<file path="config.mk">
export PLATFORM = asap7
export DESIGN_NAME = im_fetch_ctrl
export DESIGN_NICKNAME = d
export VERILOG_FILES = /design/src/rtl/im_fetch_ctrl.sv
export SDC_FILE = /design/constraint.sdc
export NUM_CORES = 1
export LEC_CHECK = 0
export BUFFER_PORTS_ARGS = -buffer_cell BUFx2_ASAP7_75t_R
export CAP_MARGIN = 0
export CORE_ASPECT_RATIO = 1.4
export CORE_MARGIN = 1
export CORE_UTILIZATION = 40
export CORNER = TC
export DETAILED_ROUTE_END_ITERATION = 6
export GPL_ROUTABILITY_DRIVEN = 1
export PLACE_DENSITY_LB_ADDON = 0.3
export SYNTH_ARGS = -nofsm -noshare
export SYNTH_HDL_FRONTEND = slang
export SYNTH_SLANG_ARGS = --single-unit
</file>
<file path="constraint.sdc">
# times in ps, capacitances in fF
create_clock -name clk -period 510 [get_ports clk]
set_clock_uncertainty 15 [all_clocks]
set_input_delay 102 -clock clk [delete_from_list [all_inputs] [get_ports clk]]
set_output_delay 102 -clock clk [all_outputs]
set_load 2 [all_outputs]
</file>
<file path="src/rtl/im_fetch_ctrl.sv">
// im_fetch_ctrl: fetch-stage PC sequencer with redirect buffering and AdEL fetch checking.
// Optional FETCH_PERF_CNT_EN adds perf_fetch/perf_stall counters.
module im_fetch_ctrl #(
  parameter logic [31:0] RESET_PC   = 32'h0000_3000,
  parameter logic [31:0] HANDLER_PC = 32'h0000_4180,
  parameter int          IM_WORDS   = 4096
) (
  input  logic        clk,
  input  logic        reset,
  input  logic        stall,
  input  logic        br_take,
  input  logic [31:0] br_target,
  input  logic        exc_req,
  input  logic        eret_req,
  input  logic [31:0] epc,
  input  logic [31:0] instr_in,
  output logic [31:0] im_addr,
  output logic [31:0] pc_out,
  output logic [31:0] instr_out,
  output logic        fetch_valid,
  output logic        fetch_exc,
  output logic [4:0]  fetch_exccode
`ifdef FETCH_PERF_CNT_EN
  ,
  output logic [31:0] perf_fetch,
  output logic [31:0] perf_stall
`endif
);
  typedef enum logic {BOOT, RUN} state_t;
  localparam logic [31:0] LAST_PC = RESET_PC + 32'(4 * IM_WORDS) - 32'd4;
  state_t      r_state, w_state_nxt;
  logic [31:0] r_pc, w_pc_nxt, r_pend_pc, w_pend_pc_nxt;
  logic        r_pend_v, w_pend_v_nxt;
  logic        w_run, w_illegal;
  assign w_run     = r_state == RUN;
  assign w_illegal = (r_pc[1:0] != 2'b00) || (r_pc < RESET_PC) || (r_pc > LAST_PC);
  always_ff @(posedge clk or posedge reset)
    if (reset) begin
      r_state   <= BOOT;
      r_pc      <= RESET_PC;
      r_pend_v  <= 1'b0;
      r_pend_pc <= '0;
    end else begin
      r_state   <= w_state_nxt;
      r_pc      <= w_pc_nxt;
      r_pend_v  <= w_pend_v_nxt;
      r_pend_pc <= w_pend_pc_nxt;
    end
  // Flushes (exception, eret) beat stall; a redirect seen during stall waits in pend.
  always_comb begin
    w_state_nxt   = RUN;
    w_pc_nxt      = r_pc;
    w_pend_v_nxt  = r_pend_v;
    w_pend_pc_nxt = r_pend_pc;
    if (w_run) begin
      if (exc_req) begin
        w_pc_nxt     = HANDLER_PC;
        w_pend_v_nxt = 1'b0;
      end else if (eret_req) begin
        w_pc_nxt     = epc;
        w_pend_v_nxt = 1'b0;
      end else if (stall) begin
        w_pend_v_nxt  = r_pend_v | br_take;
        w_pend_pc_nxt = br_take ? br_target : r_pend_pc;
      end else if (br_take) begin
        w_pc_nxt     = br_target;
        w_pend_v_nxt = 1'b0;
      end else if (r_pend_v) begin
        w_pc_nxt     = r_pend_pc;
        w_pend_v_nxt = 1'b0;
      end else
        w_pc_nxt = r_pc + 32'd4;
    end
  end
  always_comb begin
    im_addr       = r_pc;
    pc_out        = r_pc;
    fetch_valid   = w_run & ~w_illegal;
    fetch_exc     = w_run & w_illegal;
    fetch_exccode = fetch_exc ? 5'd4 : 5'd0;
    instr_out     = fetch_valid ? instr_in : 32'd0;
  end
`ifdef FETCH_PERF_CNT_EN
  logic [31:0] r_perf_fetch, r_perf_stall;
  always_ff @(posedge clk or posedge reset)
    if (reset) begin
      r_perf_fetch <= '0;
      r_perf_stall <= '0;
    end else if (w_run) begin
      r_perf_fetch <= r_perf_fetch + 32'(fetch_valid & ~stall);
      r_perf_stall <= r_perf_stall + 32'(stall);
    end
  assign perf_fetch = r_perf_fetch;
  assign perf_stall = r_perf_stall;
`endif
endmodule

</file>
==> results by group, run 1 <==
Setup path
  • Buf+Inv Stages, Crit Path: 2
  • Setup crit start kind: flop
  • WP depth: 6
  • Slowest stage delay, CP: 79 ps
  • Crit path arrival time: 360 ps
  • Worst R2R Setup Slack: 133 ps
  • End of the critical path: instr_out[15]
  • Length in cells of the worst reg-to-reg path: 4
  • CP max FO: 34
  • Top delay family on crit path: simple AND/OR/NAND/NOR gates
  • Worst Setup SP: im_addr[26]$_DFFE_PP0P_
  • Cell mode on critical path: AND4x1
  • Slowest CP cell: DFFASRHQNx1
  • Crit-path cells: AND4x1 > AND5x1 > AND4x1 > BUFx3 > AND3x1 > BUFx2
  • CP endpoint kind: output pin
  • Critical path data required time: 393 ps
  • CP Class: reg -> out
  • R2R Path Start: r_pend_v$_DFFE_PP0P_
  • Reg-to-reg endpoint: im_addr[14]$_DFFE_PP0P_

Detailed routing
  • Routed Antenna Nets: 0
  • Via count: 6813
  • DRT iter0 DRCs: 256
  • Post-Route WL: 2210 um
  • Vias per std cell: 7.37
  • Initial DRT Pass Iterations: 4
  • Wire per inst: 2.39 um
  • DRC viols: 0

Layout
  • # diodes: 0
  • Final nets: 903
  • Post-route cell area: 92.2 um^2
  • Fillers: 947
  • Area taken by multi-input logic gates: 40.5 um^2
  • Area Growth Syn to Fin: 24.9%
  • Register area: 25.0 um^2
  • Layout cell share with drive strength beyond 1: 42.9%

Min path
  • Hold wc startpoint: br_target[5]
  • Hold WC Path Type: in -> reg

Global route
  • Total grt overflow: 0
  • Pin count of the biggest net entering global routing: 61
  • Global-route wire length before repair: 3340 um
  • Number of global-route vias before repair: 6115
  • Gr usage total: 10.9%

Synthesis
  • Register area share after synthesis: 33.9%
  • Post-synthesis register bit count: 66
  • Area contributors post-synth: DFFASRHQNx1 (34%), BUFx2 (7.8%), OA21x2 (7.6%)
  • Async set-or-reset flop fraction in the synthesized netlist: 100%
  • Syn_area_per_cell: 0.125 um^2
  • Synth area leader: DFFASRHQNx1
  • Mapped Cells: 589
  • Distinct cells, synth: 34
  • Synth warnings: 1
  • Post-Syn Area: 73.8 um^2
  • Top_reg_cell synth: DFFASRHQNx1
  • Synth top area share: 33.9%

Die
  • Die area: 244 um^2
  • Row cnt: 59
  • Die Height: 18.1 um
  • Placeable Area: 182 um^2
  • Chip width: 13.5 um
  • Initial Util: 40.5%
  • Io pins: 205

Timing
  • Total Neg Setup Slack: 0 ps
  • Clock period minus final worst setup slack: 477 ps
  • Slew margin rel.: 38.4%
  • Final hold vios: 0
  • Final Max Tran Viols: 0
  • Actual slew at the worst max-slew pin: 197 ps
  • RSZ-0062 raised after global routing: no
  • Final number of setup-violating endpoints: 0
  • Final Cycle Share: 93.5%
  • Fmax: 2.10 GHz

Status
  • Status: completed

Clocking
  • CTS Buffer Depth: 2
  • CTS tree: done
  • Clk root buf: BUFx4
  • Clock transition at path regs: 23 ps
  • Cts bufs inserted: 9
  • Clock net sink count: 66
  • Latest clock arrival within the worst-skew pair: 64 ps
  • # Post-CTS Setup Buffers: 0
  • CTS H-Tree Depth: 3
  • Post-CTS Hold Buffers: 0
  • # resized after CTS: 0

Placement
  • Detailed Place HPWL: 1670 um
  • GPL Wtd Cong: 0.585
  • Port bufs: 200
  • Placed cell area: 90.1 um^2

Power
  • Leakage power: 0.0673 uW
  • Max IR drop VDD: 1.44 mV
  • Pwr dens: 5190 mW/mm^2

Job
  • Max-cap violations: 0
## worst min path at each step
| stage | depth (start not counted) | slack [ps] | endpoint |
|---|---|---|---|
| 2_1_floorplan | 1 | 46 | im_addr[13]$_DFFE_PP1P_ |
| 3_3_place_gp | 1 | 48 | im_addr[13]$_DFFE_PP1P_ |
| 3_5_place_dp | 1 | 49 | im_addr[13]$_DFFE_PP1P_ |
| 4_1_cts | 2 | 44 | r_pend_pc[5]$_DFFE_PP0P_ |
| 5_1_grt | 2 | 41 | r_pend_pc[15]$_DFFE_PP0P_ |
| 6_report | 2 | 45 | r_pend_pc[5]$_DFFE_PP0P_ |
## cells in the final DEF (no fill, tap or decap), types with 3 or more instances in the layout
master / instances
BUFx4: 9
OR3x1: 59
OAI21x1: 20
AO221x1: 6
OR5x1: 4
OR4x1: 17
AND2x2: 8
OR2x2: 16
NAND3x1: 7
TIEHIx1: 67
NOR2x1: 6
DFFASRHQNx1: 66
AOI211x1: 3
AO31x2: 3
AOI21x1: 23
BUFx10: 4
TIELOx1: 4
OA211x2: 26
BUFx2: 200
AND4x1: 14
AO21x1: 14
BUFx3: 11
OAI22x1: 11
AO32x1: 9
NAND2x1: 45
AND3x1: 34
OA21x2: 55
INVx1: 48
## stage by stage
| step | hold WS (ps) | worst slack (ps) | util [%] | power (uW) | cells |
|---|---|---|---|---|---|
| 6_report | 45.1 | 33.0 | 50.5 | 479 | 924 |
| 5_1_grt | 41.3 | 23.9 | 50.5 | 494 | 924 |
| 4_1_cts | 43.6 | 34.5 | 50.5 | 480 | 924 |
| 3_5_place_dp | 48.8 | 98.8 | 49.4 | 350 | 908 |
| 3_3_place_gp | 48.5 | 104 | 49.4 | 348 | 908 |
| 2_1_floorplan | 45.6 | 118 | - | 309 | 658 |
## logic make-up (layout without fill, tap and decap cells)
group,after synthesis,in the layout,share of synthesized area (%)
AND/OR/NAND/NOR,214,214,27.0
flip-flops,66,66,33.9
buffers and inverters,131,279,11.1
other,2,71,0.119
AO/OA/AOI/OAI,173,173,27.2
XOR/XNOR,3,3,0.652
## report_power, final
part / switching, uW / internal [uW]
Clock: 58.2 / 72.3
Sequential: 25.6 / 158
Combinational: 83.6 / 80.4
Total: 167 / 311
## layer usage
metal / vias to the layer above / track usage (%) / share of wire (%) / routed length (um)
M7: - / 0 / 0 / 0
M4: 104 / 3.52 / 13 / 295
M1: 2421 / - / - / -
M6: 0 / 0 / 0 / 0
M2: 3682 / 24.6 / 34 / 761
M5: 0 / 2.83 / 3.7 / 82
M3: 606 / 22.3 / 48 / 1070
## layout make-up
| cell class | instances | share of cell area [%] |
|---|---|---|
| clock inverter | 2 | 0.158 |
| clock buffer | 14 | 2.07 |
| tie | 71 | 3.37 |
| sequential | 66 | 27.1 |
| inverter | 50 | 2.40 |
| tap | 118 | 3.73 |
| multi-input combinational | 390 | 43.9 |
| timing repair buffer | 213 | 17.2 |
## registers in the layout, indices dropped and copies added, names as in the netlist
| name | cells |
|---|---|
| r_pend_pc | 32 |
| r_state | 1 |
| r_pend_v | 1 |
| im_addr | 32 |
## cells in the mapped netlist (all sizes together) (14+ instances only)
cell type  number
BUF            81
DFFASRHQN      66
OR3            59
OA21           55
INV            50
NAND2          45
AND3           34
OA211          26
AOI21          23
OAI21          20
OR4            19
OR2            16
AND4           14
AO21           14
(Power assumes the default switching activity.)
==> run 2, diff against run 1 <==
==> constraint.sdc (replaced) <==
# times in ps, capacitances in fF
create_clock -name clk -period 510 [get_ports clk]
set_clock_uncertainty 15 [all_clocks]
set_input_delay 102 -clock clk [delete_from_list [all_inputs] [get_ports clk]]
set_output_delay 102 -clock clk [all_outputs]
set_load 10 [all_outputs]
==> results by group, run 2 (same netlist as run 1, synthesis figures left out) <==
Die
  • Chip width: 13.5 um
  • Die area: 244 um^2
  • Io pins: 205
  • Placeable Area: 182 um^2
  • Die Height: 18.1 um
  • Initial Util: 40.5%
  • Row cnt: 59

Layout
  • # diodes: 0
  • Post-route cell area: 91.9 um^2
  • Most common cell after layout, fill and taps aside: BUFx2
  • Area Growth Syn to Fin: 24.5%
  • Most frequent cells in the layout: BUFx2 (200), TIEHIx1 (67), DFFASRHQNx1 (66), OR3x1 (59), OA21x2 (55)
  • Fillers: 1005
  • Layout cell share with drive strength beyond 1: 42.9%
  • Final nets: 903

Clocking
  • Clock transition at path regs: 25 ps
  • # resized after CTS: 0
  • Post-CTS Hold Buffers: 0
  • Clock net sink count: 66
  • Latest clock arrival within the worst-skew pair: 64 ps
  • CTS Buffer Depth: 2
  • CTS H-Tree Depth: 3
  • Cts bufs inserted: 9
  • # Post-CTS Setup Buffers: 0
  • CTS tree: done
  • Clk root buf: BUFx4

Status
  • Status: completed

Setup path
  • Cell mode on critical path: AND4x1
  • Slowest CP cell: DFFASRHQNx1
  • CP endpoint kind: output pin
  • Crit-path cells: AND4x1 > AND5x1 > AND4x1 > BUFx3 > AND3x1 > BUFx2
  • CP Class: reg -> out
  • Setup crit start kind: flop
  • Slowest stage delay, CP: 78 ps
  • Critical path data required time: 393 ps
  • CP max FO: 34
  • Top delay family on crit path: simple AND/OR/NAND/NOR gates
  • Buf+Inv Stages, Crit Path: 2
  • Crit path arrival time: 377 ps

Power
  • Pwr dens: 5670 mW/mm^2
  • Leakage power: 0.0668 uW
  • Power Total: 521 uW
  • Max IR drop VDD: 1.29 mV

Placement
  • Placed cell area: 90.1 um^2
  • Detailed Place HPWL: 1650 um
  • GPL Wtd Cong: 0.575
  • Post-place setup slack: 93.2 ps
  • Port bufs: 200

Timing
  • Total Neg Setup Slack: 0 ps
  • Slew margin rel.: 48.8%
  • Actual slew at the worst max-slew pin: 164 ps
  • Final number of setup-violating endpoints: 0
  • Fmax: 2.02 GHz
  • Final worst slack: 16.0 ps
  • Final Max Tran Viols: 0
  • RSZ-0062 raised after global routing: no
  • Final hold vios: 0
  • Final Cycle Share: 96.9%
  • Clock period minus final worst setup slack: 494 ps

Detailed routing
  • Vias per std cell: 7.28
  • DRT iter0 DRCs: 197
  • DRC viols: 0
  • Routed Antenna Nets: 0
  • Initial DRT Pass Iterations: 4
  • Post-Route WL: 2190 um
  • Via count: 6731
  • Wire per inst: 2.37 um

Global route
  • Total grt overflow: 0
  • Pin count of the biggest net entering global routing: 61
  • Global-route wire length before repair: 3290 um
  • Number of global-route vias before repair: 6197
  • Gr usage total: 10.7%

Job
  • Max-cap violations: 0

Min path
  • Hold WC Path Type: in -> reg
## run 2: power by group
part | switching, uW | internal, uW | leakage, uW
logic | 144 | 81.0 | 0.0530
registers | 24.0 | 158 | 0.0117
clock network | 62.3 | 51.3 | 0.00213
total | 230 | 291 | 0.0668
## run 2: routing by layer
| layer | routed length (um) | up-vias | track usage, % | part of all wire (%) |
|---|---|---|---|---|
| M1 | - | 2421 | - | - |
| M2 | 748 | 3599 | 24.1 | 34 |
| M3 | 1040 | 602 | 21.6 | 48 |
| M4 | 294 | 109 | 3.20 | 13 |
| M5 | 98 | 0 | 3.34 | 4.5 |
| M6 | 0 | 0 | 0 | 0 |
| M7 | 0 | - | 0 | 0 |
## run 2: final cells by class
type	count	area, um^2	area share [%]
Clock buffer	11	1.30	1.41
Sequential cell	66	25.0	27.2
Tap cell	118	3.44	3.75
Clock inverter	5	0.437	0.476
Multi-Input combinational cell	390	40.5	44.1
Tie cell	71	3.11	3.38
Inverter	50	2.22	2.41
Timing Repair Buffer	213	15.8	17.2
## run 2: worst paths after layout
check	from	end	slack, ps	depth (start not counted)
worst max-delay path	im_addr[24]$_DFFE_PP0P_	instr_out[4]	16	6
max in group asynchronous	reset	r_pend_pc[6]$_DFFE_PP0P_	336	3
worst max register to register	im_addr[9]$_DFFE_PP0P_	im_addr[23]$_DFFE_PP0P_	151	5
worst min-delay path	br_target[5]	r_pend_pc[5]$_DFFE_PP0P_	45	2
worst min register to register	im_addr[13]$_DFFE_PP1P_	im_addr[13]$_DFFE_PP1P_	50	1
min in group asynchronous	reset	r_pend_pc[18]$_DFFE_PP0P_	49	2
## run 2: metrics by stage
stage                     utilization (%)  hold slack (ps)  instances
after detailed placement             49.4             49.7        908
after global placement               49.4             48.4        908
after global routing                 50.4             40.2        924
final                                50.4             44.9        924
after CTS                            50.4             43.4        924
after floorplan                         -             45.6        658
## run 2: worst reg2reg max path, stage by stage, from the launching register on
cell and delay, ps:
DFFASRHQNx1 77, OR4x1 57, OR4x2 76, OR3x1 58, OA211x2 42, OAI22x1 14
==> run 3, diff against run 2 <==
--- a/config.mk
+++ b/config.mk
@@ -9,7 +9,7 @@
 export CAP_MARGIN = 0
 export CORE_ASPECT_RATIO = 1.4
 export CORE_MARGIN = 1
-export CORE_UTILIZATION = 40
+export CORE_UTILIZATION = 50
 export CORNER = TC
 export DETAILED_ROUTE_END_ITERATION = 6
 export GPL_ROUTABILITY_DRIVEN = 1
==> results by group, run 3 (same netlist as run 1, synthesis figures left out) <==
Status
  • Status: completed

Timing
  • RSZ-0062 raised after global routing: no
  • Clock period minus final worst setup slack: 488 ps
  • Final number of setup-violating endpoints: 0
  • Total Neg Setup Slack: 0 ps
  • Final Max Tran Viols: 0
  • Final hold vios: 0
  • Slew margin rel.: 47.0%
  • Final Cycle Share: 95.8%
  • Actual slew at the worst max-slew pin: 170 ps
  • Fmax: 2.05 GHz

Setup path
  • Slowest CP cell: DFFASRHQNx1
  • CP max FO: 34
  • Setup crit start kind: flop
  • Critical path data required time: 393 ps
  • Slowest stage delay, CP: 76 ps
  • Buf+Inv Stages, Crit Path: 2
  • Cell mode on critical path: AND4x1
  • Crit path arrival time: 372 ps
  • Top delay family on crit path: simple AND/OR/NAND/NOR gates
  • CP endpoint kind: output pin
  • Crit-path cells: AND4x1 > AND5x1 > AND4x1 > BUFx3 > AND3x1 > BUFx2
  • CP Class: reg -> out

Placement
  • Detailed Place HPWL: 1620 um
  • Port bufs: 200
  • GPL Wtd Cong: 0.576

Power
  • Comb pwr share: 42.2%
  • Power Total: 530 uW
  • Clk pwr share: 23.2%
  • Switching Fraction: 41.9%
  • Max IR drop VDD: 1.75 mV
  • Cell-internal power: 308 uW
  • Register share of total power: 34.6%
  • Sw power: 222 uW
  • Leakage power: 0.0670 uW
  • Pwr dens: 5790 mW/mm^2

Detailed routing
  • Via count: 6762
  • DRC viols: 0
  • Initial DRT Pass Iterations: 4
  • DRT iter0 DRCs: 180
  • Routed Antenna Nets: 0
  • Post-Route WL: 2110 um
  • Vias per std cell: 7.44
  • Wire per inst: 2.32 um

Clocking
  • Clk root buf: BUFx4
  • CTS H-Tree Depth: 3
  • Clock net sink count: 66
  • # resized after CTS: 0
  • CTS Buffer Depth: 2
  • Post-CTS Hold Buffers: 0
  • Latest clock arrival within the worst-skew pair: 63 ps
  • Clock transition at path regs: 23 ps
  • Cts bufs inserted: 9
  • CTS tree: done
  • # Post-CTS Setup Buffers: 0

Die
  • Initial Util: 51.5%
  • Placeable Area: 143 um^2
  • Chip width: 12.3 um
  • Io pins: 205
  • Row cnt: 52
  • Die Height: 16.4 um
  • Die area: 201 um^2

Global route
  • Global-route wire length before repair: 3210 um
  • Total grt overflow: 0
  • Pin count of the biggest net entering global routing: 61
  • Gr usage total: 12.5%
  • Number of global-route vias before repair: 6177

Job
  • Max-cap violations: 0

Layout
  • # diodes: 0
  • Fillers: 808
  • Layout cell share with drive strength beyond 1: 42.9%
  • Area Growth Syn to Fin: 24.1%
  • Most common cell after layout, fill and taps aside: BUFx2
  • Most frequent cells in the layout: BUFx2 (203), TIEHIx1 (67), DFFASRHQNx1 (66), OR3x1 (59), OA21x2 (55)
  • Final nets: 902

Min path
  • Hold WC Path Type: in -> reg
-- run 3: changes by cell type in the layout (fill, tap and decap cells not counted) --
cell and change:
INVx5 -2, BUFx10 +2, INVx3 -2, BUFx3 -1, BUFx2 +3, INVx4 -1
-- run 3: area by class of cell --
cell class	count	area (um^2)	area share, %
Tap cell	104	3.03	3.31
Clock buffer	16	1.92	2.10
Sequential cell	66	25.0	27.3
Timing Repair Buffer	212	15.7	17.2
Inverter	50	2.22	2.42
Tie cell	71	3.11	3.39
Multi-Input combinational cell	390	40.5	44.2
-- run 3: final timing paths --
kind                                         start  cells past startpoint                         to  slack (ps)
setup reg to reg            im_addr[7]$_DFFE_PP0P_                      5    im_addr[23]$_DFFE_PP0P_         151
hold reg to reg            im_addr[13]$_DFFE_PP1P_                      1    im_addr[13]$_DFFE_PP1P_          51
max in group asynchronous                    reset                      3  r_pend_pc[11]$_DFFE_PP0P_         332
setup / recovery           im_addr[24]$_DFFE_PP0P_                      6              instr_out[11]          22
min in group asynchronous                    reset                      2  r_pend_pc[18]$_DFFE_PP0P_          54
hold / removal                       br_target[25]                      2  r_pend_pc[25]$_DFFE_PP0P_          46
-- run 3: power by group through the flow --
stage	Sequential [uW]	Clock [uW]	Combinational, uW
final	183	123	224
after global routing	185	128	231
after CTS	183	123	223
after detailed placement	187	0	222
after global placement	186	0	221
after floorplan	183	0	185
-- run 3: metal layers --
metal	GRT usage [%]	up-vias	routed length (um)
M1	-	2419	-
M2	27.4	3588	669
M3	25.4	660	1020
M4	4.66	95	338
M5	3.61	0	86
M6	0	0	0
M7	0	-	0
-- run 3: metrics by stage --
stage | area (um^2) | cells | utilization (%) | hold WS [ps] | setup WS, ps
after global placement | 89.6 | 893 | 62.5 | 48.0 | 99.9
final | 91.5 | 909 | 63.9 | 46.3 | 21.5
after global routing | 91.5 | 909 | 63.9 | 41.5 | 9.40
after CTS | 91.5 | 909 | 63.9 | 45.2 | 23.7
after floorplan | 76.8 | 658 | - | 45.6 | 42.5
after detailed placement | 89.6 | 893 | 62.5 | 49.9 | 93.6
